This run uses the ASAP7 PDK with modified .lib files. The gates' delay, capacitance and power values were changed, so the results differ from those of the original ASAP7. The other PDK files (.lef, .gds, wire RC) are unchanged.

[config.mk]
export PLATFORM = asap7
export DESIGN_NAME = writeback_unit
export DESIGN_NICKNAME = d
export VERILOG_FILES = /design/src/rtl/wb_pkg.sv /design/src/rtl/wb_fifo.sv /design/src/rtl/writeback_unit.sv
export SDC_FILE = /design/constraint.sdc
export NUM_CORES = 1
export LEC_CHECK = 0
export ABC_AREA = 0
export CAP_MARGIN = 20
export CORE_UTILIZATION = 30
export CORNER = TC
export DETAILED_ROUTE_END_ITERATION = 7
export DONT_BUFFER_PORTS = 1
export PLACE_DENSITY = 0.45
export SYNTH_ARGS = -nofsm -noshare
export SYNTH_HDL_FRONTEND = slang
export SYNTH_HIERARCHICAL = 1
export SYNTH_MINIMUM_KEEP_SIZE = 0
export SYNTH_SLANG_ARGS = --single-unit
export TC_NLDM_LIB_FILES = /design/modified/asap7sc7p5t_AO_RVT_TT_nldm_211120.lib /design/modified/asap7sc7p5t_INVBUF_RVT_TT_nldm_220122.lib /design/modified/asap7sc7p5t_OA_RVT_TT_nldm_211120.lib /design/modified/asap7sc7p5t_SIMPLE_RVT_TT_nldm_211120.lib /design/modified/asap7sc7p5t_SEQ_RVT_TT_nldm_220123.lib
[constraint.sdc]
# times in ps, capacitances in fF
create_clock -name clk -period 1276 [get_ports clk]
set_input_delay 255.2 -clock clk [delete_from_list [all_inputs] [get_ports clk]]
set_output_delay 255.2 -clock clk [all_outputs]
set_load 2 [all_outputs]
[src/rtl/wb_pkg.sv]
`default_nettype none
// +----------------------------------------------------------------------------+
// | wb_pkg : shared widths, write-back entry type and helpers for writeback_unit|
// | Rev 1.0                                                                     |
// +----------------------------------------------------------------------------+
package wb_pkg;

    localparam int XLEN       = 64;
    localparam int REG_ADDR_W = 5;
    localparam int NUM_REGS   = 32;

    typedef struct packed {
        logic [REG_ADDR_W-1:0] rd;
        logic [XLEN-1:0]       data;
    } wb_entry_t;

    function automatic logic is_x0(input logic [REG_ADDR_W-1:0] r);
        return (r == '0);
    endfunction

endpackage
`default_nettype wire

[src/rtl/wb_fifo.sv]
`default_nettype none
// +----------------------------------------------------------------------------+
// | wb_fifo : DEPTH-entry FIFO holding {rd, data} ALU results (show-ahead head) |
// | Rev 1.0                                                                     |
// +----------------------------------------------------------------------------+
module wb_fifo
    import wb_pkg::*;
#(
    parameter int N     = XLEN,
    parameter int DEPTH = 4
) (
    input  logic                    clk,
    input  logic                    rst_n,
    input  logic                    push,
    input  logic [REG_ADDR_W+N-1:0] push_data,
    input  logic                    pop,
    output logic                    full,
    output logic                    empty,
    output logic [REG_ADDR_W+N-1:0] head
);

    localparam int          c_AW      = $clog2(DEPTH);
    localparam int          c_W       = REG_ADDR_W + N;
    localparam logic [c_AW:0] c_PTR_ONE = {{c_AW{1'b0}}, 1'b1};

    logic [c_W-1:0]  r_mem [DEPTH];
    logic [c_AW:0]   r_wr_ptr;
    logic [c_AW:0]   r_rd_ptr;
    logic            w_do_push;
    logic            w_do_pop;

    // Extra pointer bit distinguishes full from empty when the indices match.
    assign full      = (r_wr_ptr[c_AW] != r_rd_ptr[c_AW]) &&
                       (r_wr_ptr[c_AW-1:0] == r_rd_ptr[c_AW-1:0]);
    assign empty     = (r_wr_ptr == r_rd_ptr);
    assign w_do_push = push && !full;
    assign w_do_pop  = pop && !empty;
    assign head      = r_mem[r_rd_ptr[c_AW-1:0]];

    always_ff @(posedge clk or negedge rst_n) begin
        if (!rst_n) begin
            r_wr_ptr <= '0;
            r_rd_ptr <= '0;
        end else begin
            if (w_do_push) r_wr_ptr <= r_wr_ptr + c_PTR_ONE;
            if (w_do_pop)  r_rd_ptr <= r_rd_ptr + c_PTR_ONE;
        end
    end

    always_ff @(posedge clk) begin
        if (w_do_push) r_mem[r_wr_ptr[c_AW-1:0]] <= push_data;
    end

endmodule
`default_nettype wire

[src/rtl/writeback_unit.sv]
`default_nettype none
// +----------------------------------------------------------------------------+
// | writeback_unit : merges ALU/load results into one RF write port + scoreboard|
// | Optional WB_BYPASS_EN adds commit-cycle forwarding ports.      Rev 1.0      |
// +----------------------------------------------------------------------------+
module writeback_unit
    import wb_pkg::*;
#(
    parameter int N     = XLEN,
    parameter int DEPTH = 4
) (
    input  logic                  clk,
    input  logic                  rst_n,
    input  logic                  aluValid,
    output logic                  aluReady,
    input  logic [REG_ADDR_W-1:0] aluRd,
    input  logic [N-1:0]          aluData,
    input  logic                  memValid,
    output logic                  memReady,
    input  logic [REG_ADDR_W-1:0] memRd,
    input  logic [N-1:0]          memData,
    input  logic                  issueValid,
    input  logic [REG_ADDR_W-1:0] issueRd,
    input  logic [REG_ADDR_W-1:0] queryRs1,
    input  logic [REG_ADDR_W-1:0] queryRs2,
    output logic                  busy1,
    output logic                  busy2,
    output logic                  writeEnable,
    output logic [REG_ADDR_W-1:0] rd,
    output logic [N-1:0]          writerData
`ifdef WB_BYPASS_EN
   ,output logic                  fwd1Valid,
    output logic                  fwd2Valid,
    output logic [N-1:0]          fwd1Data,
    output logic [N-1:0]          fwd2Data
`endif
);

    logic                    w_fifo_full;
    logic                    w_fifo_empty;
    logic                    w_fifo_pop;
    logic                    w_alu_push;
    logic [REG_ADDR_W+N-1:0] w_fifo_head;

    wb_entry_t               r_hold;
    logic                    r_hold_valid;
    logic                    w_mem_push;

    wb_entry_t               w_sel;
    logic                    w_sel_valid;

    logic                    r_we;
    logic [REG_ADDR_W-1:0]   r_rd;
    logic [N-1:0]            r_wdata;

    logic [NUM_REGS-1:0]     r_pending;
    logic [NUM_REGS-1:0]     w_pending_nxt;
    logic                    w_busy1_raw;
    logic                    w_busy2_raw;

    assign aluReady   = !w_fifo_full;
    assign w_alu_push = aluValid && !w_fifo_full;
    assign memReady   = !r_hold_valid;
    assign w_mem_push = memValid && !r_hold_valid;

    wb_fifo #(
        .N     (N),
        .DEPTH (DEPTH)
    ) u_alu_fifo (
        .clk       (clk),
        .rst_n     (rst_n),
        .push      (w_alu_push),
        .push_data ({aluRd, aluData}),
        .pop       (w_fifo_pop),
        .full      (w_fifo_full),
        .empty     (w_fifo_empty),
        .head      (w_fifo_head)
    );

    // Selection looks only at registered state, so a result never bypasses its queue.
    always_comb begin
        w_sel       = r_hold;
        w_sel_valid = r_hold_valid;
        w_fifo_pop  = 1'b0;
        if (!r_hold_valid) begin
            w_sel.rd    = w_fifo_head[N +: REG_ADDR_W];
            w_sel.data  = XLEN'(w_fifo_head[N-1:0]);
            w_sel_valid = !w_fifo_empty;
            w_fifo_pop  = !w_fifo_empty;
        end
    end

    always_ff @(posedge clk or negedge rst_n) begin
        if (!rst_n) begin
            r_hold_valid <= 1'b0;
            r_hold       <= '0;
        end else if (w_mem_push) begin
            r_hold_valid <= 1'b1;
            r_hold.rd    <= memRd;
            r_hold.data  <= XLEN'(memData);
        end else if (r_hold_valid) begin
            r_hold_valid <= 1'b0;
        end
    end

    always_ff @(posedge clk or negedge rst_n) begin
        if (!rst_n) begin
            r_we    <= 1'b0;
            r_rd    <= '0;
            r_wdata <= '0;
        end else begin
            r_we <= w_sel_valid && !is_x0(w_sel.rd);
            if (w_sel_valid) begin
                r_rd    <= w_sel.rd;
                r_wdata <= w_sel.data[N-1:0];
            end
        end
    end

    assign writeEnable = r_we;
    assign rd          = r_rd;
    assign writerData  = r_wdata;

    // A new issue to the register being retired wins over the clear.
    always_comb begin
        w_pending_nxt = r_pending;
        if (r_we)       w_pending_nxt[r_rd]    = 1'b0;
        if (issueValid) w_pending_nxt[issueRd] = 1'b1;
        w_pending_nxt[0] = 1'b0;
    end

    always_ff @(posedge clk or negedge rst_n) begin
        if (!rst_n) r_pending <= '0;
        else        r_pending <= w_pending_nxt;
    end

    assign w_busy1_raw = r_pending[queryRs1];
    assign w_busy2_raw = r_pending[queryRs2];

`ifdef WB_BYPASS_EN
    logic w_fwd1;
    logic w_fwd2;

    assign w_fwd1    = r_we && !is_x0(r_rd) && (r_rd == queryRs1);
    assign w_fwd2    = r_we && !is_x0(r_rd) && (r_rd == queryRs2);
    assign fwd1Valid = w_fwd1;
    assign fwd2Valid = w_fwd2;
    assign fwd1Data  = r_wdata;
    assign fwd2Data  = r_wdata;
    assign busy1     = w_busy1_raw && !w_fwd1;
    assign busy2     = w_busy2_raw && !w_fwd2;
`else
    assign busy1     = w_busy1_raw;
    assign busy2     = w_busy2_raw;
`endif

endmodule
`default_nettype wire

[asap7_excerpts/config.mk]
# From asap7/config.mk (excerpt)
# The design's config.mk overrides what is set with ?=.
export DONT_USE_CELLS          = *x1p*_ASAP7* *xp*_ASAP7*
export DONT_USE_CELLS          += SDF* ICG*
export IO_PLACER_H             ?= M4
export IO_PLACER_V             ?= M5
export PLACE_DENSITY ?= 0.60
export MIN_ROUTING_LAYER       ?= M2
export MIN_CLK_ROUTING_LAYER   ?= M4
export MAX_ROUTING_LAYER       ?= M7
[asap7_excerpts/tech.lef]
# From asap7/lef/asap7_tech_1x_201209.lef (excerpt)
LAYER M1
  TYPE ROUTING ;
  DIRECTION VERTICAL ;
  PITCH 0.036 ;
  WIDTH 0.018 ;
END M1
LAYER M2
  TYPE ROUTING ;
  DIRECTION HORIZONTAL ;
  WIDTH 0.018 ;
  PITCH 0.045 0.036 ;
END M2
LAYER M3
  TYPE ROUTING ;
  DIRECTION VERTICAL ;
  PITCH 0.036 ;
  WIDTH 0.018 ;
END M3
LAYER M4
  TYPE ROUTING ;
  DIRECTION HORIZONTAL ;
  PITCH 0.048 ;
  WIDTH 0.024 ;
END M4
LAYER M5
  TYPE ROUTING ;
  DIRECTION VERTICAL ;
  PITCH 0.048 ;
  WIDTH 0.024 ;
END M5
LAYER M6
  TYPE ROUTING ;
  DIRECTION HORIZONTAL ;
  PITCH 0.064 ;
  WIDTH 0.032 ;
END M6
LAYER M7
  TYPE ROUTING ;
  DIRECTION VERTICAL ;
  PITCH 0.064 ;
  WIDTH 0.032 ;
  TYPE ROUTING ;
  DIRECTION VERTICAL ;
END M7
# From asap7/lef/asap7sc7p5t_28_R_1x_220121a.lef (excerpt)
SITE asap7sc7p5t
  CLASS CORE ;
  SIZE 0.054 BY 0.270 ;
END asap7sc7p5t
[asap7_excerpts/setRC.tcl]
# From asap7/setRC.tcl (excerpt)
# Resistance in kohm and capacitance in fF, per um of wire. Final timing uses extracted values instead.
set_layer_rc -layer M2 -resistance 4.62311E-02 -capacitance 1.84542E-01
set_layer_rc -layer M3 -resistance 3.63251E-02 -capacitance 1.53955E-01
set_layer_rc -layer M4 -resistance 2.03083E-02 -capacitance 1.89434E-01
set_layer_rc -layer M5 -resistance 1.93005E-02 -capacitance 1.71593E-01
set_layer_rc -layer M6 -resistance 1.18619E-02 -capacitance 1.76146E-01
set_layer_rc -layer M7 -resistance 1.25311E-02 -capacitance 1.47030E-01
set_wire_rc -signal -resistance 3.23151E-02 -capacitance 1.73323E-01
set_wire_rc -clock -resistance 5.13971E-02 -capacitance 1.44549E-01
[asap7_excerpts/modified/cells.lib]
/* modified .lib: these are not the original PDK's values */
/* Excerpt of the modified library that the flow read. Cells: for some kinds of gate, the type with
   the most total area after synthesis of the first run. It also covers part of the worst setup path
   after synthesis of the first run. Some of that path's arcs have their delay table, with only the
   index points near the path's slews and loads. Of an arc's conditions, only those that set its
   delay on the path are kept. Further tables are examples, with their first few index points only.
   All files have the units and conditions of the first. Other cells, attributes and tables are
   omitted. */
/* /design/modified/asap7sc7p5t_AO_RVT_TT_nldm_211120.lib (modified) */
library (asap7sc7p5t_AO_RVT_TT_nldm_211120) {
  delay_model : table_lookup;
  capacitive_load_unit (1,ff);
  leakage_power_unit : "1pW";
  time_unit : "1ps";
  voltage_unit : "1V";
  input_threshold_pct_fall : 50;
  input_threshold_pct_rise : 50;
  nom_voltage : 0.7;
  output_threshold_pct_fall : 50;
  output_threshold_pct_rise : 50;
  slew_lower_threshold_pct_fall : 10;
  slew_lower_threshold_pct_rise : 10;
  slew_upper_threshold_pct_fall : 90;
  slew_upper_threshold_pct_rise : 90;
  lu_table_template (delay_template_7x7_x1) {
    variable_1 : input_net_transition;
    variable_2 : total_output_net_capacitance;
  }
  power_lut_template (power_template_7x7_x1) {
    variable_1 : input_transition_time;
    variable_2 : total_output_net_capacitance;
  }
  cell (AO21x1_ASAP7_75t_R) {
    area : 0.08748;
    leakage_power () {
      value : 120.12;
    }
    pin (Y) {
      direction : output;
      function : "(A1 * A2) + (B)";
      max_capacitance : 46.08;
      timing () {
        related_pin : "B";
        timing_sense : positive_unate;
        timing_type : combinational;
        when : "(!A1 * A2)";
        cell_fall (delay_template_7x7_x1) {
          index_1 ("10, 20, 40");
          index_2 ("0.72, 1.44");
          values ( \
            "31.1023, 35.405", \
            "34.7105, 38.9845", \
            "40.8078, 45.2259" \
          );
        }
      }
      internal_power () {
        related_pin : "B";
        when : "(!A1 * !A2)";
        rise_power (power_template_7x7_x1) {
          index_1 ("5, 10, 20");
          index_2 ("0.72, 1.44");
          values ( \
            "0.148576, 0.154535", \
            "0.142461, 0.148083", \
            "0.136469, 0.141208" \
          );
        }
      }
    }
    pin (A1) {
      direction : input;
      capacitance : 0.422579;
      rise_capacitance : 0.422579;
      fall_capacitance : 0.416084;
    }
    pin (A2) {
      direction : input;
      capacitance : 0.433215;
      rise_capacitance : 0.433215;
      fall_capacitance : 0.432904;
    }
    pin (B) {
      direction : input;
      capacitance : 0.43376;
      rise_capacitance : 0.429028;
      fall_capacitance : 0.43376;
    }
  }
  cell (AO222x2_ASAP7_75t_R) {
    area : 0.17496;
    pin (Y) {
      direction : output;
      function : "(A1 * A2) + (B1 * B2) + (C1 * C2)";
      max_capacitance : 92.16;
      timing () {
        related_pin : "C2";
        timing_sense : positive_unate;
        timing_type : combinational;
        when : "(A1 * !A2 * B1 * !B2 * C1)";
        cell_fall (delay_template_7x7_x1) {
          index_1 ("10, 20");
          index_2 ("1.44, 2.88");
          values ( \
            "59.0435, 65.3073", \
            "62.8369, 69.103" \
          );
        }
      }
    }
    pin (A1) {
      direction : input;
      capacitance : 0.416449;
      rise_capacitance : 0.41098;
      fall_capacitance : 0.416449;
    }
    pin (A2) {
      direction : input;
      capacitance : 0.391146;
      rise_capacitance : 0.391142;
      fall_capacitance : 0.391146;
    }
    pin (B1) {
      direction : input;
      capacitance : 0.413742;
      rise_capacitance : 0.4087;
      fall_capacitance : 0.413742;
    }
    pin (B2) {
      direction : input;
      capacitance : 0.379275;
      rise_capacitance : 0.379275;
      fall_capacitance : 0.378317;
    }
    pin (C1) {
      direction : input;
      capacitance : 0.447749;
      rise_capacitance : 0.447749;
      fall_capacitance : 0.447065;
    }
    pin (C2) {
      direction : input;
      capacitance : 0.414798;
      rise_capacitance : 0.414798;
      fall_capacitance : 0.409333;
    }
  }
}
/* /design/modified/asap7sc7p5t_INVBUF_RVT_TT_nldm_220122.lib (modified) */
library (asap7sc7p5t_INVBUF_RVT_TT_nldm_211120) {
  lu_table_template (delay_template_7x7_x1) {
    variable_1 : input_net_transition;
    variable_2 : total_output_net_capacitance;
  }
  power_lut_template (power_template_7x7_x1) {
    variable_1 : input_transition_time;
    variable_2 : total_output_net_capacitance;
  }
  cell (BUFx12f_ASAP7_75t_R) {
    area : 0.26244;
    pin (Y) {
      direction : output;
      function : "A";
      max_capacitance : 368.64;
      timing () {
        related_pin : "A";
        timing_sense : positive_unate;
        timing_type : combinational;
        cell_rise (delay_template_7x7_x1) {
          index_1 ("10, 20, 40");
          index_2 ("5.76, 11.52");
          values ( \
            "29.3425, 33.8163", \
            "34.9356, 39.3879", \
            "43.3573, 47.9252" \
          );
        }
      }
    }
    pin (A) {
      direction : input;
      capacitance : 1.73373;
      rise_capacitance : 1.73373;
      fall_capacitance : 1.73264;
    }
  }
  cell (BUFx2_ASAP7_75t_R) {
    area : 0.0729;
    leakage_power () {
      value : 70.9415;
    }
    pin (Y) {
      direction : output;
      function : "A";
      max_capacitance : 92.16;
      internal_power () {
        related_pin : "A";
        rise_power (power_template_7x7_x1) {
          index_1 ("5, 10");
          index_2 ("1.44, 2.88, 5.76");
          values ( \
            "0.161627, 0.169357, 0.176336", \
            "0.158238, 0.165325, 0.173229" \
          );
        }
      }
    }
    pin (A) {
      direction : input;
      capacitance : 0.395366;
      rise_capacitance : 0.395366;
      fall_capacitance : 0.39533;
    }
  }
  cell (BUFx6f_ASAP7_75t_R) {
    area : 0.1458;
    pin (Y) {
      direction : output;
      function : "A";
      max_capacitance : 184.32;
      timing () {
        related_pin : "A";
        timing_sense : positive_unate;
        timing_type : combinational;
        cell_rise (delay_template_7x7_x1) {
          index_1 ("5, 10, 20");
          index_2 ("2.88, 5.76, 11.52");
          values ( \
            "25.4118, 29.601, 36.9578", \
            "28.4064, 32.587, 39.9543", \
            "34.1251, 38.2887, 45.6255" \
          );
        }
      }
    }
    pin (A) {
      direction : input;
      capacitance : 0.890124;
      rise_capacitance : 0.889251;
      fall_capacitance : 0.890124;
    }
  }
  cell (INVx1_ASAP7_75t_R) {
    area : 0.04374;
    leakage_power () {
      value : 28.1373;
    }
    pin (Y) {
      direction : output;
      function : "!A";
      max_capacitance : 46.08;
      timing () {
        related_pin : "A";
        timing_sense : negative_unate;
        timing_type : combinational;
        cell_rise (delay_template_7x7_x1) {
          index_1 ("5, 10");
          index_2 ("0.72, 1.44");
          values ( \
            "9.04837, 12.892", \
            "11.3962, 15.2168" \
          );
        }
      }
    }
    pin (A) {
      direction : input;
      capacitance : 0.526939;
      rise_capacitance : 0.526939;
      fall_capacitance : 0.5267;
    }
  }
}
/* /design/modified/asap7sc7p5t_OA_RVT_TT_nldm_211120.lib (modified) */
library (asap7sc7p5t_OA_RVT_TT_nldm_211120) {
  lu_table_template (delay_template_7x7_x1) {
    variable_1 : input_net_transition;
    variable_2 : total_output_net_capacitance;
  }
  cell (OA21x2_ASAP7_75t_R) {
    area : 0.10206;
    leakage_power () {
      value : 92.4674;
    }
    pin (Y) {
      direction : output;
      function : "(A1 * B) + (A2 * B)";
      max_capacitance : 92.16;
      timing () {
        related_pin : "A1";
        timing_sense : positive_unate;
        timing_type : combinational;
        cell_rise (delay_template_7x7_x1) {
          index_1 ("5, 10, 20");
          index_2 ("1.44, 2.88");
          values ( \
            "21.0349, 24.7127", \
            "22.5516, 26.2269", \
            "25.8528, 29.4723" \
          );
        }
      }
    }
    pin (A1) {
      direction : input;
      capacitance : 0.515856;
      rise_capacitance : 0.508845;
      fall_capacitance : 0.515856;
    }
    pin (A2) {
      direction : input;
      capacitance : 0.543949;
      rise_capacitance : 0.543049;
      fall_capacitance : 0.543949;
    }
    pin (B) {
      direction : input;
      capacitance : 0.532568;
      rise_capacitance : 0.532568;
      fall_capacitance : 0.525553;
    }
  }
}
/* /design/modified/asap7sc7p5t_SIMPLE_RVT_TT_nldm_211120.lib (modified) */
library (asap7sc7p5t_SIMPLE_RVT_TT_nldm_211120) {
  lu_table_template (delay_template_7x7_x1) {
    variable_1 : input_net_transition;
    variable_2 : total_output_net_capacitance;
  }
  cell (AND3x1_ASAP7_75t_R) {
    area : 0.08748;
    leakage_power () {
      value : 79.6004;
    }
    pin (Y) {
      direction : output;
      function : "(A * B * C)";
      max_capacitance : 46.08;
    }
    pin (A) {
      direction : input;
      capacitance : 0.613345;
      rise_capacitance : 0.612666;
      fall_capacitance : 0.613345;
    }
    pin (B) {
      direction : input;
      capacitance : 0.575136;
      rise_capacitance : 0.575136;
      fall_capacitance : 0.562745;
    }
    pin (C) {
      direction : input;
      capacitance : 0.574382;
      rise_capacitance : 0.574382;
      fall_capacitance : 0.560848;
    }
  }
  cell (AND4x2_ASAP7_75t_R) {
    area : 0.11664;
    pin (Y) {
      direction : output;
      function : "(A * B * C * D)";
      max_capacitance : 92.16;
      timing () {
        related_pin : "A";
        timing_sense : positive_unate;
        timing_type : combinational;
        cell_fall (delay_template_7x7_x1) {
          index_1 ("20, 40");
          index_2 ("1.44, 2.88");
          values ( \
            "26.7109, 30.2598", \
            "33.8413, 37.5688" \
          );
        }
      }
    }
    pin (A) {
      direction : input;
      capacitance : 0.617866;
      rise_capacitance : 0.616859;
      fall_capacitance : 0.617866;
    }
    pin (B) {
      direction : input;
      capacitance : 0.573201;
      rise_capacitance : 0.573201;
      fall_capacitance : 0.561831;
    }
    pin (C) {
      direction : input;
      capacitance : 0.57063;
      rise_capacitance : 0.57063;
      fall_capacitance : 0.557891;
    }
    pin (D) {
      direction : input;
      capacitance : 0.588449;
      rise_capacitance : 0.588449;
      fall_capacitance : 0.575253;
    }
  }
  cell (NAND2x1_ASAP7_75t_R) {
    area : 0.08748;
    leakage_power () {
      value : 75.7255;
    }
    pin (Y) {
      direction : output;
      function : "(!A) + (!B)";
      max_capacitance : 46.08;
      timing () {
        related_pin : "A";
        timing_sense : negative_unate;
        timing_type : combinational;
        cell_rise (delay_template_7x7_x1) {
          index_1 ("5, 10, 20");
          index_2 ("0.72, 1.44");
          values ( \
            "17.0184, 21.8797", \
            "19.8317, 24.8526", \
            "25.8311, 30.7574" \
          );
        }
      }
    }
    pin (A) {
      direction : input;
      capacitance : 0.792146;
      rise_capacitance : 0.792146;
      fall_capacitance : 0.763177;
    }
    pin (B) {
      direction : input;
      capacitance : 0.792265;
      rise_capacitance : 0.791074;
      fall_capacitance : 0.792265;
    }
  }
  cell (NOR2x1_ASAP7_75t_R) {
    area : 0.08748;
    leakage_power () {
      value : 41.0314;
    }
    pin (Y) {
      direction : output;
      function : "(!A * !B)";
      max_capacitance : 46.08;
      timing () {
        related_pin : "A";
        timing_sense : negative_unate;
        timing_type : combinational;
        cell_fall (delay_template_7x7_x1) {
          index_1 ("10, 20");
          index_2 ("0.72, 1.44, 2.88");
          values ( \
            "12.1561, 15.0212, 20.5494", \
            "15.8468, 19.0551, 24.7048" \
          );
        }
      }
    }
    pin (A) {
      direction : input;
      capacitance : 0.981333;
      rise_capacitance : 0.944468;
      fall_capacitance : 0.981333;
    }
    pin (B) {
      direction : input;
      capacitance : 0.996836;
      rise_capacitance : 0.996836;
      fall_capacitance : 0.994416;
    }
  }
  cell (OR4x1_ASAP7_75t_R) {
    area : 0.10206;
    leakage_power () {
      value : 56.8492;
    }
    pin (Y) {
      direction : output;
      function : "(A) + (B) + (C) + (D)";
      max_capacitance : 46.08;
      timing () {
        related_pin : "C";
        timing_sense : positive_unate;
        timing_type : combinational;
        cell_fall (delay_template_7x7_x1) {
          index_1 ("10, 20");
          index_2 ("0.72, 1.44, 2.88");
          values ( \
            "57.7545, 64.1048, 74.4114", \
            "60.9082, 67.2822, 77.5609" \
          );
        }
      }
    }
    pin (A) {
      direction : input;
      capacitance : 0.518672;
      rise_capacitance : 0.518672;
      fall_capacitance : 0.515473;
    }
    pin (B) {
      direction : input;
      capacitance : 0.480114;
      rise_capacitance : 0.470734;
      fall_capacitance : 0.480114;
    }
    pin (C) {
      direction : input;
      capacitance : 0.476566;
      rise_capacitance : 0.467215;
      fall_capacitance : 0.476566;
    }
    pin (D) {
      direction : input;
      capacitance : 0.493492;
      rise_capacitance : 0.482669;
      fall_capacitance : 0.493492;
    }
  }
  cell (TIEHIx1_ASAP7_75t_R) {
    area : 0.04374;
    leakage_power () {
      value : 0.57871;
    }
    pin (H) {
      direction : output;
      function : "1";
    }
  }
  cell (XNOR2x2_ASAP7_75t_R) {
    area : 0.16038;
    leakage_power () {
      value : 245.998;
    }
    pin (Y) {
      direction : output;
      function : "(A * B) + (!A * !B)";
      max_capacitance : 92.16;
      timing () {
        related_pin : "A";
        timing_sense : positive_unate;
        timing_type : combinational;
        when : "B";
        cell_rise (delay_template_7x7_x1) {
          index_1 ("5, 10");
          index_2 ("1.44, 2.88");
          values ( \
            "36.6443, 42.8286", \
            "38.5764, 44.7599" \
          );
        }
      }
    }
    pin (A) {
      direction : input;
      capacitance : 0.933749;
      rise_capacitance : 0.929657;
      fall_capacitance : 0.933749;
    }
    pin (B) {
      direction : input;
      capacitance : 0.902734;
      rise_capacitance : 0.902734;
      fall_capacitance : 0.802339;
    }
  }
}
/* /design/modified/asap7sc7p5t_SEQ_RVT_TT_nldm_220123.lib (modified) */
library (asap7sc7p5t_SEQ_RVT_TT_nldm_220123) {
  lu_table_template (delay_template_7x7) {
    variable_1 : input_net_transition;
    variable_2 : total_output_net_capacitance;
  }
  power_lut_template (passive_power_template_7x1) {
    variable_1 : input_transition_time;
  }
  cell (DFFHQNx1_ASAP7_75t_R) {
    area : 0.2916;
    leakage_power () {
      value : 110.274;
    }
    pin (QN) {
      direction : output;
      function : "IQN";
      max_capacitance : 46.08;
      timing () {
        related_pin : "CLK";
        timing_sense : non_unate;
        timing_type : rising_edge;
        cell_rise (delay_template_7x7) {
          index_1 ("5, 10, 20");
          index_2 ("0.72, 1.44, 2.88");
          values ( \
            "82.0498, 90.5774, 104.466", \
            "85.0698, 93.607, 107.499", \
            "90.7718, 99.3115, 113.202" \
          );
        }
      }
    }
    pin (CLK) {
      direction : input;
      capacitance : 0.427262;
      rise_capacitance : 0.42702;
      fall_capacitance : 0.427262;
      internal_power () {
        when : "(!D * !QN)";
        fall_power (passive_power_template_7x1) {
          index_1 ("5, 10");
          values ( \
            "0.585314, 0.581813" \
          );
        }
      }
    }
    pin (D) {
      direction : input;
      capacitance : 0.50294;
      rise_capacitance : 0.50294;
      fall_capacitance : 0.500135;
    }
    ff (IQN,IQNN) {
      clocked_on : "CLK";
      next_state : "!D";
    }
  }
}
Results with the modified .lib:
# Use of the excerpt's cells after synthesis of the first run
# synth_cells_by_type
cell_type	count	area_um2
DFFHQNx1	276	80.482
AO21x1	522	45.665
BUFx2	497	36.231
NOR2x1	229	20.033
NAND2x1	222	19.421
OA21x2	138	14.084
INVx1	320	13.997
AND3x1	158	13.822
BUFx6f	24	3.499
BUFx12f	10	2.624
XNOR2x2	6	0.962
OR4x1	8	0.816
AO222x2	3	0.525
AND4x2	2	0.233
TIEHIx1	2	0.087
types not in the excerpt (21)	491	99.508
all cells	2908	351.990

# Worst setup path after synthesis of the first run, arc by arc
# Ideal clock, no wire load.
# synth_path_start
kind	input to output
input_arrival_ps	255.2
# synth_path_arcs
cell_type	pins	edge_in_out	in_slew_ps	output_load_fF	arc_delay_ps	t_out_ps
BUFx6f	A to Y	rise to rise	0.0	6.35	27.4	282.6
BUFx12f	A to Y	rise to rise	23.5	6.53	37.0	319.6
NOR2x1	A to Y	rise to fall	17.9	0.43	13.8	333.4
AO21x1	B to Y	fall to fall	19.2	0.41	32.6	366.0
AO222x2	C2 to Y	fall to fall	11.2	0.48	55.3	421.3
OR4x1	C to Y	fall to fall	17.3	0.62	59.2	480.5
AND4x2	A to Y	fall to fall	20.8	2.00	28.4	508.8
# synth_path_end
arrival_ps	508.8
required_ps	1020.8
slack_ps	512.0

Results with the modified .lib:
==> results of run 1 <==
cell usage after synthesis (9+ instances only):
| cell | number | area [µm²] |
|---|---|---|
| DFFASRHQNx1 | 177 | 67.1 |
| OA21x2 | 138 | 14.1 |
| AOI21x1 | 18 | 2.10 |
| NAND2x1 | 222 | 19.4 |
| BUFx2 | 497 | 36.2 |
| AND3x1 | 158 | 13.8 |
| OA211x2 | 91 | 10.6 |
| AO21x1 | 522 | 45.7 |
| BUFx3 | 68 | 5.95 |
| DFFHQNx1 | 276 | 80.5 |
| OAI21x1 | 17 | 1.98 |
| BUFx6f | 24 | 3.50 |
| OR3x1 | 9 | 0.787 |
| BUFx4f | 9 | 1.05 |
| BUFx12f | 10 | 2.62 |
| INVx1 | 320 | 14.0 |
| NOR2x1 | 229 | 20.0 |
| AND2x2 | 77 | 6.74 |
how the worst min path moves through the flow:
stage | slack [ps] | cells after the start | to
floorplan | 88 | 1 | u_alu_fifo/r_mem[1][48]$_DFFE_PP_
global placement | 90 | 1 | u_alu_fifo/r_mem[1][48]$_DFFE_PP_
detailed placement | 91 | 1 | u_alu_fifo/r_mem[1][48]$_DFFE_PP_
CTS | 32 | 0 | r_pending[5]$_DFF_PN0_
global route | 28 | 0 | r_pending[2]$_DFF_PN0_
finish | 45 | 0 | r_pending[3]$_DFF_PN0_
flip-flops by register name, indices dropped and copies added (netlist names):
| register | flops |
|---|---|
| u_alu_fifo/r_rd_ptr | 3 |
| r_hold_valid | 1 |
| r_hold | 69 |
| rd | 5 |
| u_alu_fifo/r_mem | 276 |
| writeEnable | 1 |
| u_alu_fifo/r_wr_ptr | 3 |
| writerData | 64 |
| r_pending | 31 |
metal layers:
| layer | share of wire [%] | vias up |
|---|---|---|
| M3 | 45 | 962 |
| M4 | 9.7 | 242 |
| M2 | 40 | 11680 |
| M1 | - | 8017 |
| M5 | 4.8 | 0 |
| M7 | 0 | - |
| M6 | 0 | 0 |
stage by stage:
| step | power [mW] | hold slack [ps] | util (%) | area (µm²) | std cells |
|---|---|---|---|---|---|
| final | 2.45 | 44.9 | 29.2 | 340 | 2884 |
| after CTS | 2.46 | 32.0 | 28.9 | 337 | 2875 |
| after floorplan | 2.24 | 87.5 | - | 360 | 3083 |
| after detailed placement | 2.12 | 91.2 | 27.8 | 323 | 2814 |
| after global routing | 2.55 | 27.9 | 29.2 | 340 | 2884 |
| after global placement | 2.11 | 90.0 | 27.8 | 323 | 2814 |
power breakdown:
group          internal (mW)  leakage [nW]  total (mW)  switching [mW]
clock                  0.196          10.7       0.340           0.144
combinational          0.736          97.4        1.25           0.518
sequential             0.750          45.3       0.856           0.107
total                   1.68           153        2.45           0.769
cell families (layout without fill, tap and decap cells):
family          count (synthesis)  in the layout
simple gates                  719            719
buf+inv                       928            413
xor+xnor                        9              9
flops                         453            453
compound gates                797            797
other cells                     2            177
final cells by class:
class	count	area share, %
clock buffer	48	3.76
sequential	453	43.5
tie	177	2.28
inverter	320	4.16
clock inverter	13	0.236
multi-input combinational	1525	41.5
timing repair buffer	32	1.87
tap	316	2.71
worst max-delay path: stages (launching register included):
cell         delay (ps)
DFFASRHQNx1         156
XOR2x1               69
OR2x2                63
NOR2x1               21
INVx1                36
AND2x2               43
AND3x1               39
OA21x2              108
BUFx6f               79
BUFx16f              50
BUFx16f              71
NOR2x1               25
AO21x1               37
==> PnR_summary.wiki, run 1 <==
{| class="wikitable"
! Metric !! Value
|-
| Run status || completed
|-
| Leakage power summed over all cells || 153 nW
|-
| Capture point of the critical path || u_alu_fifo/r_mem[0][50]$_DFFE_PP_
|-
| Most utilized layer in the global route result || M2
|-
| Clock input transition at the sequential cells of the worst setup and hold paths || 24 ps
|-
| Yosys reg bits || approximately 450
|-
| Area occupied by registers || around 150 µm²
|-
| Total negative slack || 0 ps
|-
| DIE WIDTH || roughly 36 µm
|-
| Maximum buffer depth of the clock tree || 3
|-
| DR vias || between 20000 and 25000
|-
| Wire length the detailed router placed on M2 || 3150 µm
|-
| Synth Warn # || 33
|-
| Max Cap Violations || 0
|-
| Required arrival time at the worst endpoint || between 1000 and 1500 ps
|-
| Post-Route WL || between 7000 and 8000 µm
|-
| FMAX || between 1000 and 1500 MHz
|-
| H-tree lvl count || 2
|-
| Global-route wire length before repair || 11500 µm
|-
| Max rail drop VDD || around 0.0018 V
|-
| Number of global-route vias before repair || 18942
|-
| Commonest register cell after synthesis || DFFHQNx1
|-
| Maximum number of pins on one net before global-route repair || 178
|-
| Part of the Yosys area used for sequential elements || about two fifths
|-
| Drt first-iter violations || slightly below 400
|-
| Share of layout cells above drive strength 1 || about 16%
|-
| Fraction of synthesis flops using an asynchronous set or reset pin || approximately 39%
|-
| Effective utilization at floorplan || a little under a third
|-
| Floorplan die area || approximately 0.0013 mm²
|-
| Final worst path period share || about two thirds
|-
| Post-synthesis instance area || between 300 and 400 µm²
|-
| Setup repair after global routing missed its margin || false
|-
| Startpoint of the lowest-slack register-to-register path || u_alu_fifo/r_wr_ptr[1]$_DFFE_PN0P_
|-
| Share of synthesized cell area in and, or, nand and nor gates || about 18%
|-
| Slew headroom || between 10% and 20%
|-
| Synthesized area divided by synthesized cell count || 0.121 µm²
|-
| Height of the die || around 36 µm
|-
| Global Route M3 Usage || 13.5%
|-
| Xor-xnor portion of the synthesized cell area || less than 1%
|-
| Worst reg-to-reg setup slack || between 400 and 500 ps
|-
| Final routed wire length divided by cell count || roughly 2.7 µm
|-
| Arithmetic-cell share of the synthesized area counting full adders, half adders and majority gates || 0%
|-
| Setup crit start || u_alu_fifo/r_wr_ptr[1]$_DFFE_PN0P_
|-
| Clk_skew || approximately 12 ps
|-
| Endpoint arrival time on the critical path || about 1000 ps
|-
| Synth Instances || 2908
|-
| CP max FO || 55
|-
| Estimated wirelength of the detail-placed design || about 5000 µm
|-
| Clock tree from TritonCTS || done
|-
| Setup Buffers After CTS || 0
|-
| GR Util All Layers || 7.00%
|-
| Antenna-violating nets left || 0
|-
| Worst slew pin tran || ~280 ps
|-
| M2 Use GR || around 16%
|-
| PnR worst setup slack || between 400 and 500 ps
|-
| M4 track utilization from global routing || between 3 and 4%
|-
| Total global routing overflow || 0
|-
| Root cell of the clock tree || BUFx8
|-
| Number of rows in the core area || 126
|-
| Worst reg2reg endpoint || u_alu_fifo/r_mem[0][50]$_DFFE_PP_
|-
| Worst Setup Slack post-DPL || 345 ps
|-
| Synthesized-area fraction occupied by ao, oa, aoi and oai cells || 21.6%
|-
| Nets || 2701
|-
| Sort of element at the end of the critical path || flip-flop
|-
| Post_cts resized || 0
|-
| Post-synthesis cell type count || 36
|-
| Most frequent cells in the layout || AO21x1, INVx1, DFFHQNx1
|-
| I/O pins || ~230
|-
| Final hold vios || 0
|-
| Clock sinks || roughly 450
|-
| Routability congestion estimate from global placement || around 0.55
|-
| Final setup vio count || 0
|-
| Wire length on M3 || about 3600 µm
|-
| Type of the setup path with the least slack || reg2reg
|-
| Most frequent standard cell in the layout excluding fill and tap cells || AO21x1
|-
| Combinational family with the most area after synthesis || compound AO/OA/AOI/OAI gates
|-
| Area of the multi-input gates || 141 µm²
|-
| Quantity of hold-fixing buffers added after cts || 0
|-
| Crit path launch type || flip-flop
|-
| Count of TritonRoute iterations in the first routing pass || 4
|-
| M4 wire len || 765 µm
|-
| Worst Reg-to-Reg Cells || 12
|-
| Antenna fix cells || 0
|-
| Count of input and output buffers || 0
|-
| Period minus WS final || between 800 and 900 ps
|-
| P per Cell Area || about 7200 mW/mm²
|-
| Hold/Removal Path Class || in2async
|-
| Final count of pins violating max slew || 0
|-
| Layout filler cell count || between 5000 and 6000
|-
| Area overhead of the layout relative to synthesis || -3.53%
|-
| Total clock buffers created by CTS || 34
|-
| Area inside the core boundary || ~0.0012 mm²
|-
| Ratio of routed vias to standard cells || about 7.2
|-
| DRC violations left || 0
|-
| Clock latency on the worst-skew pair || between 150 and 200 ps
|}
No activity file was read; power rests on OpenSTA's default activity.
==> run 2, diff against run 1 <==
Clock period 1276 ps to 870 ps, I/O delays scaled along.
Results with the modified .lib:
==> run 2 against run 1 <==
Net effect:
- clock power increased by 64%
- first-iteration DRC count increased by 24%
- via count increased by 3.8%
- critical path type unchanged
- worst setup slack got worse by 300 ps
- sequential power increased by 47%
==> PnR_summary.wiki, run 2 (synthesis results as in run 1) <==
{| class="wikitable"
! Metric !! Value
|-
| Run status || completed (unchanged)
|-
| Critical Path Slowest Stage Cell || DFFASRHQNx1 (unchanged)
|-
| Global-route wire length before repair || 12000 µm (was 11500 µm)
|-
| Max rail drop VDD || 0.00298 V (was 0.00183 V)
|-
| Total clock buffers created by CTS || 35 (was 34)
|-
| Required arrival time at the worst endpoint || 1002 ps (was 1428 ps)
|-
| Most frequent cells in the layout || AO21x1, INVx1, DFFHQNx1 (unchanged)
|-
| Total global routing overflow || 0 (unchanged)
|-
| Area inside the core boundary || 0.00116 mm² (unchanged)
|-
| Total negative slack || 0 ps (unchanged)
|-
| Nets || 2852 (was 2701)
|-
| Final Cell Area || 354 µm² (was 340 µm²)
|-
| I/O pins || 232 (unchanged)
|-
| GR Util All Layers || 7.38% (was 7.00%)
|-
| Root cell of the clock tree || BUFx8 (unchanged)
|-
| Area overhead of the layout relative to synthesis || 0.485% (was -3.53%)
|-
| P per Cell Area || 10400 mW/mm² (was 7220 mW/mm²)
|-
| Share of layout cells above drive strength 1 || 21.2% (was 16.4%)
|-
| CP max FO || 45 (was 55)
|-
| Clock input transition at the sequential cells of the worst setup and hold paths || 25 ps (was 24 ps)
|-
| Post-Route WL || 8270 µm (was 7870 µm)
|-
| Number of rows in the core area || 126 (unchanged)
|-
| Slew headroom || 23.0% (was 12.9%)
|-
| Endpoint arrival time on the critical path || 892 ps (was 1019 ps)
|-
| Worst slew pin tran || 247 ps (was 279 ps)
|-
| Switching pwr || 1.15 mW (was 0.769 mW)
|-
| Type of the setup path with the least slack || reg2reg (unchanged)
|-
| Maximum number of pins on one net before global-route repair || 178 (unchanged)
|-
| Max FFs per register || 276 (unchanged)
|-
| Count of TritonRoute iterations in the first routing pass || 4 (unchanged)
|-
| Setup Buffers After CTS || 0 (unchanged)
|-
| Combinational power share || 50.5% (was 51.2%)
|-
| Sort of element at the end of the critical path || flip-flop (unchanged)
|-
| Floorplan die area || 0.00131 mm² (unchanged)
|-
| Worst stage delay on the critical path || 159 ps (was 156 ps)
|-
| Area after DPL || 325 µm² (was 323 µm²)
|-
| Switching share of power || 31.3% (was 31.4%)
|-
| Final routed wire length divided by cell count || 2.72 µm (was 2.73 µm)
|-
| Leakage power summed over all cells || 161 nW (was 153 nW)
|-
| Clk_skew || 12.1 ps (was 11.5 ps)
|-
| Ratio of routed vias to standard cells || 7.15 (was 7.25)
|-
| Clock tree from TritonCTS || done (unchanged)
|-
| Crit path launch type || flip-flop (unchanged)
|-
| Share of power burned in registers || 34.3% (was 35.0%)
|-
| Routability congestion estimate from global placement || 0.545 (was 0.547)
|-
| Clock sinks || 453 (unchanged)
|-
| FMAX || 1320 MHz (was 1150 MHz)
|-
| Max Cap Violations || 0 (unchanged)
|-
| Hold/Removal Path Class || in2reg (was in2async)
|-
| Sum of internal, switching and leakage power || 3.67 mW (was 2.45 mW)
|-
| DR vias || 21694 (was 20901)
|-
| DIE WIDTH || 36.3 µm (unchanged)
|-
| Count of input and output buffers || 0 (unchanged)
|-
| DRC violations left || 0 (unchanged)
|-
| Clock latency on the worst-skew pair || 165 ps (was 163 ps)
|-
| Crit-path cells || XOR2x1, OR2x2, NOR2x1, INVx1, AND2x2, OA31x2, BUFx6f, BUFx16f, BUFx16f, AND3x1, AOI21x1 (was XOR2x1, OR2x2, NOR2x1, INVx1, AND2x2, AND3x1, OA21x2, BUFx6f, BUFx16f, BUFx16f, NOR2x1, AO21x1)
|-
| Setup repair after global routing missed its margin || false (unchanged)
|-
| Most frequent standard cell in the layout excluding fill and tap cells || AO21x1 (unchanged)
|-
| Power share of the clock group || 15.2% (was 13.9%)
|-
| Final setup vio count || 0 (unchanged)
|-
| Final count of pins violating max slew || 0 (unchanged)
|-
| Antenna fix cells || 0 (unchanged)
|-
| Number of global-route vias before repair || 19663 (was 18942)
|-
| Period minus WS final || 760 ps (was 866 ps)
|-
| Internal power contribution || 2.52 mW (was 1.68 mW)
|-
| Layout filler cell count || 5369 (was 5274)
|-
| Final worst path period share || 87.4% (was 67.9%)
|-
| H-tree lvl count || 2 (unchanged)
|-
| Drt first-iter violations || 492 (was 398)
|-
| Estimated wirelength of the detail-placed design || 5120 µm (was 4960 µm)
|-
| Maximum buffer depth of the clock tree || 3 (unchanged)
|-
| Antenna-violating nets left || 0 (unchanged)
|-
| Effective utilization at floorplan || 30.3% (unchanged)
|-
| Library cell appearing most often on the critical path || BUFx16f
|-
| Height of the die || 36.3 µm (unchanged)
|-
| Final hold vios || 0 (unchanged)
|}
-- run 2: changes by cell type in the layout (fill, tap and decap cells not counted), sizes merged --
cell and change:
INV -7, CKINVDC +5, BUF +154
-- run 2: timing repair --
item,in CTS,in global routing
endpoints found under the hold margin,381,1
hold buffers,139,1
endpoints found under the setup margin,0,0
-- run 2: stage by stage --
step / util (%) / std cells / setup WS, ps / hold WS (ps)
floorplan: - / 3083 / 268 / 87.5
global placement: 27.9 / 2828 / 180 / 90.4
detailed placement: 27.9 / 2828 / 173 / 91.4
global route: 30.4 / 3036 / 86.9 / 0.819
finish: 30.4 / 3036 / 110 / 17.6
CTS: 30.3 / 3030 / 166 / 0.0930
-- run 2: cell type report --
class	instances	area [µm²]	share of cell area, %
timing repair buffer	182	17.3	4.90
tap	316	9.21	2.61
clock buffer	52	14.7	4.15
tie	177	7.74	2.19
multi-input combinational	1525	141	39.9
clock inverter	11	2.07	0.585
inverter	320	14.1	3.99
sequential	453	148	41.7
-- run 2: path summary, 6_finish.rpt --
kind | startpoint | endpoint | slack, ps | cells after the start
worst max register to register | u_alu_fifo/r_wr_ptr[1]$_DFFE_PN0P_ | u_alu_fifo/r_mem[1][68]$_DFFE_PP_ | 110 | 11
worst min register to register | u_alu_fifo/r_mem[1][48]$_DFFE_PP_ | u_alu_fifo/r_mem[1][48]$_DFFE_PP_ | 91 | 1
worst min-delay path | aluData[44] | u_alu_fifo/r_mem[1][44]$_DFFE_PP_ | 18 | 2
min in group asynchronous | rst_n | r_pending[7]$_DFF_PN0_ | 19 | 2
worst max-delay path | u_alu_fifo/r_wr_ptr[1]$_DFFE_PN0P_ | u_alu_fifo/r_mem[1][68]$_DFFE_PP_ | 110 | 11
max in group asynchronous | rst_n | writerData[54]$_DFFE_PN0P_ | 560 | 4
-- run 2: power groups by stage --
stage	Combinational [mW]	Clock, mW	Sequential (mW)
after detailed placement	1.84	0	1.28
after floorplan	2.02	0	1.26
after global placement	1.83	0	1.28
final	1.85	0.559	1.26
after CTS	1.86	0.569	1.26
after global routing	1.96	0.589	1.27
-- run 2: layer usage --
metal	up-vias	global-route usage (%)	routed length, µm
M5	6	1.69	292
M1	8321	-	-
M3	973	14.6	3870
M4	221	2.01	600
M6	0	0	0
M7	-	0	0
M2	12173	17.7	3510
-- run 2: worst max-delay path, delay by kind of cell, from the launching register on --
kind / cells / cell delay [ps]
DFF: 1 / 159
and+or+nand+nor: 4 / 170
AOI/OAI and AO/OA: 2 / 58
buffers and inverters: 4 / 201
xor gates and xnor gates: 1 / 73
==> run 3, diff against run 2 <==
Settings changed: ABC_AREA 0 to 1, CORE_MARGIN set to 1, TNS_END_PERCENT set to 10.
Results with the modified .lib:
==> run 3 against run 2 <==
Net effect:
- critical path depth shrank 2
- hold slack lost 2.8 ps
- via count grew 2.9%
- register-to-register slack gained 47 ps
- first-iteration DRC count shrank 18%
- synthesized cell count shrank 9.1%
- combinational power shrank 15%
- sequential power shrank 9%
==> PnR_summary.wiki, run 3 <==
{| class="wikitable"
! Metric !! Value
|-
| Height of the die || 36.1 µm (was 36.3 µm)
|-
| FMAX || 1400 MHz (was 1320 MHz)
|-
| Final routed wire length divided by cell count || 2.95 µm (was 2.72 µm)
|-
| DR vias || 22330 (was 21694)
|-
| Post-synthesis instance area || 349 µm² (was 352 µm²)
|-
| P per Cell Area || 8930 mW/mm² (was 10400 mW/mm²)
|-
| Most frequent cells in the layout || OAI21x1, INVx1, NOR2x1 (was AO21x1, INVx1, DFFHQNx1)
|-
| Buffer and inverter count on the worst path || 3 (was 4)
|-
| DRC violations left || 0 (unchanged)
|-
| Main area contributors after synthesis || DFFHQNx1, OAI21x1, DFFASRHQNx1 (was DFFHQNx1, DFFASRHQNx1, AO21x1)
|-
| Nets || 2812 (was 2852)
|-
| Run status || completed (unchanged)
|-
| Slew headroom || 27.9% (was 23.0%)
|-
| Post-synthesis cell type count || 30 (was 36)
|-
| Worst Setup Slack post-DPL || 151 ps (was 173 ps)
|-
| Hold/Removal Path Class || in2reg (unchanged)
|-
| Stages on the worst setup path || 9 (was 11)
|-
| Filler-free cell count of the finished design || 2998 (was 3036)
|-
| Most frequent cells after synthesis || OAI21x1, INVx1, NOR2x1, DFFHQNx1, BUFx2 (was AO21x1, BUFx2, INVx1, DFFHQNx1, NOR2x1)
|-
| Share of power burned in registers || 35.6% (was 34.3%)
|-
| Final Cell Area || 363 µm² (was 354 µm²)
|-
| Worst stage delay on the critical path || 130 ps (was 159 ps)
|-
| DIE WIDTH || 36.1 µm (was 36.3 µm)
|-
| Worst hold slack across all endpoints || 14.8 ps (was 17.6 ps)
|-
| Part of the Yosys area used for sequential elements || 42.3% (was 41.9%)
|-
| Final hold vios || 0 (unchanged)
|-
| Routability congestion estimate from global placement || 0.555 (was 0.545)
|-
| Combinational power share || 48.4% (was 50.5%)
|-
| Leakage power summed over all cells || 140 nW (was 161 nW)
|-
| Count of input and output buffers || 0 (unchanged)
|-
| Switching pwr || 1.29 mW (was 1.15 mW)
|-
| Max rail drop VDD || 0.00257 V (was 0.00298 V)
|-
| Antenna fix cells || 0 (unchanged)
|-
| Final core area utilization || 31.3% (was 30.4%)
|-
| Global-route wire length before repair || 12900 µm (was 12000 µm)
|-
| Most frequent standard cell in the layout excluding fill and tap cells || OAI21x1 (was AO21x1)
|-
| Total negative slack || 0 ps (unchanged)
|-
| Clock input transition at the sequential cells of the worst setup and hold paths || 23 ps (was 25 ps)
|-
| Worst Hold Path Cells || 2 (unchanged)
|-
| Number of global-route vias before repair || 20403 (was 19663)
|-
| Floorplan die area || 0.00130 mm² (was 0.00131 mm²)
|-
| Switching share of power || 39.7% (was 31.3%)
|-
| Area inside the core boundary || 0.00116 mm² (about the same)
|-
| Crit path launch type || flip-flop (unchanged)
|-
| Maximum buffer depth of the clock tree || 3 (unchanged)
|-
| Clock sinks || 453 (unchanged)
|-
| Setup Buffers After CTS || 0 (unchanged)
|-
| Share of layout cells above drive strength 1 || 10.3% (was 21.2%)
|-
| Area overhead of the layout relative to synthesis || 3.91% (was 0.485%)
|-
| Fraction of synthesis flops using an asynchronous set or reset pin || 39.1% (unchanged)
|-
| Library cell appearing most often on the critical path || BUFx6f (was BUFx16f)
|-
| Max FFs per register || 276 (unchanged)
|-
| DP Cell Count || 2827 (was 2828)
|-
| Sort of element at the end of the critical path || flip-flop (unchanged)
|-
| Most instantiated library cell after synthesis || OAI21x1 (was AO21x1)
|-
| Kind of cell adding the most delay to the critical path || buffers and inverters (unchanged)
|-
| Commonest register cell after synthesis || DFFHQNx1 (unchanged)
|-
| Internal power contribution || 1.95 mW (was 2.52 mW)
|-
| Final count of pins violating max slew || 0 (unchanged)
|-
| Max Cap Violations || 0 (unchanged)
|-
| Crit-path cells || BUFx6f, BUFx6f, AND2x2, BUFx6f, AOI22x1, OAI21x1, AO21x1, NOR2x1, AOI21x1 (was XOR2x1, OR2x2, NOR2x1, INVx1, AND2x2, OA31x2, BUFx6f, BUFx16f, BUFx16f, AND3x1, AOI21x1)
|-
| Setup repair after global routing missed its margin || false (unchanged)
|-
| Clock latency on the worst-skew pair || 169 ps (was 165 ps)
|-
| Maximum number of pins on one net before global-route repair || 178 (unchanged)
|-
| Count of TritonRoute iterations in the first routing pass || 4 (unchanged)
|-
| Synthesized area divided by synthesized cell count || 0.132 µm² (was 0.121 µm²)
|-
| Clk_skew || 12.7 ps (was 12.1 ps)
|-
| Estimated wirelength of the detail-placed design || 5550 µm (was 5120 µm)
|-
| Sum of internal, switching and leakage power || 3.24 mW (was 3.67 mW)
|-
| Most area-hungry cell type in the Yosys netlist || DFFHQNx1 (unchanged)
|-
| GR Util All Layers || 8.06% (was 7.38%)
|-
| Required arrival time at the worst endpoint || 994 ps (was 1002 ps)
|-
| PnR worst setup slack || 157 ps (was 110 ps)
|-
| Drt first-iter violations || 405 (was 492)
|-
| Synth Warn # || 33 (unchanged)
|-
| Power share of the clock group || 16.0% (was 15.2%)
|-
| Area after DPL || 340 µm² (was 325 µm²)
|-
| Period minus WS final || 713 ps (was 760 ps)
|-
| Root cell of the clock tree || BUFx8 (unchanged)
|-
| Worst Reg-to-Reg Cells || 9 (was 11)
|-
| Final setup vio count || 0 (unchanged)
|-
| Yosys reg bits || 453 (unchanged)
|-
| H-tree lvl count || 2 (unchanged)
|-
| Total clock buffers created by CTS || 36 (was 35)
|-
| Top-area cell type share of the netlist area || 23.1% (was 22.9%)
|-
| Clock tree from TritonCTS || done (unchanged)
|-
| Endpoint arrival time on the critical path || 837 ps (was 892 ps)
|-
| Antenna-violating nets left || 0 (unchanged)
|-
| CP max FO || 58 (was 45)
|-
| Type of the setup path with the least slack || reg2reg (unchanged)
|-
| Synth Instances || 2644 (was 2908)
|-
| Number of rows in the core area || 126 (unchanged)
|-
| Worst slew pin tran || 231 ps (was 247 ps)
|-
| Critical Path Slowest Stage Cell || DFFASRHQNx1 (unchanged)
|-
| Layout filler cell count || 5276 (was 5369)
|-
| I/O pins || 232 (unchanged)
|-
| Final worst path period share || 81.9% (was 87.4%)
|-
| Effective utilization at floorplan || 30.1% (was 30.3%)
|-
| Post-Route WL || 8860 µm (was 8270 µm)
|-
| Ratio of routed vias to standard cells || 7.45 (was 7.15)
|-
| Total global routing overflow || 0 (unchanged)
|}
==> run 3: cell count changes after synthesis, moves of 139 or more <==
cell / change
INVx1: +145
NAND2x1: -217
BUFx2: -303
AO21x1: -343
AND3x1: -139
OAI21x1: +662
==> run 3: final cells by class <==
| type | count | area [µm²] | area share, % |
|---|---|---|---|
| inverter | 477 | 21.3 | 5.87 |
| multi-input combinational | 1367 | 148 | 40.9 |
| clock buffer | 54 | 13.2 | 3.65 |
| timing repair buffer | 142 | 13.9 | 3.84 |
| clock inverter | 12 | 1.34 | 0.370 |
| sequential | 453 | 148 | 40.7 |
| tie | 177 | 7.74 | 2.13 |
| tap | 316 | 9.21 | 2.54 |
==> run 3: final timing paths <==
check / from / to / slack, ps
max in group asynchronous: rst_n / writerData[13]$_DFFE_PN0P_ / 604
hold reg to reg: u_alu_fifo/r_mem[2][29]$_DFFE_PP_ / u_alu_fifo/r_mem[2][29]$_DFFE_PP_ / 95
hold / removal: aluData[18] / u_alu_fifo/r_mem[2][18]$_DFFE_PP_ / 15
setup / recovery: u_alu_fifo/r_rd_ptr[0]$_DFFE_PN0P_ / writeEnable$_DFF_PN0_ / 157
setup reg to reg: u_alu_fifo/r_rd_ptr[0]$_DFFE_PN0P_ / writeEnable$_DFF_PN0_ / 157
min in group asynchronous: rst_n / r_hold[42]$_DFFE_PN0P_ / 23
==> run 3: per-layer routing <==
metal	share of wire (%)	track usage [%]	wire length (µm)
M5	4.1	2.33	359
M7	0	0	0
M2	41	19.0	3670
M3	47	15.8	4160
M4	7.5	2.43	667
M6	0	0	0
==> run 3: power by group through the flow <==
stage | logic, mW | registers [mW] | clock network [mW]
6_report | 1.57 | 1.15 | 0.518
5_1_grt | 1.67 | 1.17 | 0.549
4_1_cts | 1.58 | 1.15 | 0.530
3_5_place_dp | 1.57 | 1.18 | 0
3_3_place_gp | 1.55 | 1.18 | 0
2_1_floorplan | 1.54 | 1.16 | 0
==> run 3: cell families (layout without fill, tap and decap cells) <==
family | count (synthesis) | in the layout | share of synthesized area (%)
simple gates | 333 | 333 | 8.38
compound gates | 1030 | 1030 | 33.9
flops | 453 | 453 | 42.3
other cells | 2 | 177 | 0.0251
buf+inv | 822 | 685 | 15.2
xor+xnor | 4 | 4 | 0.184
==> run 3: what timing repair did <==
action,in CTS,in global routing
endpoints found under the setup margin,0,0
hold endpoints to repair,292,83
hold buffers,86,16
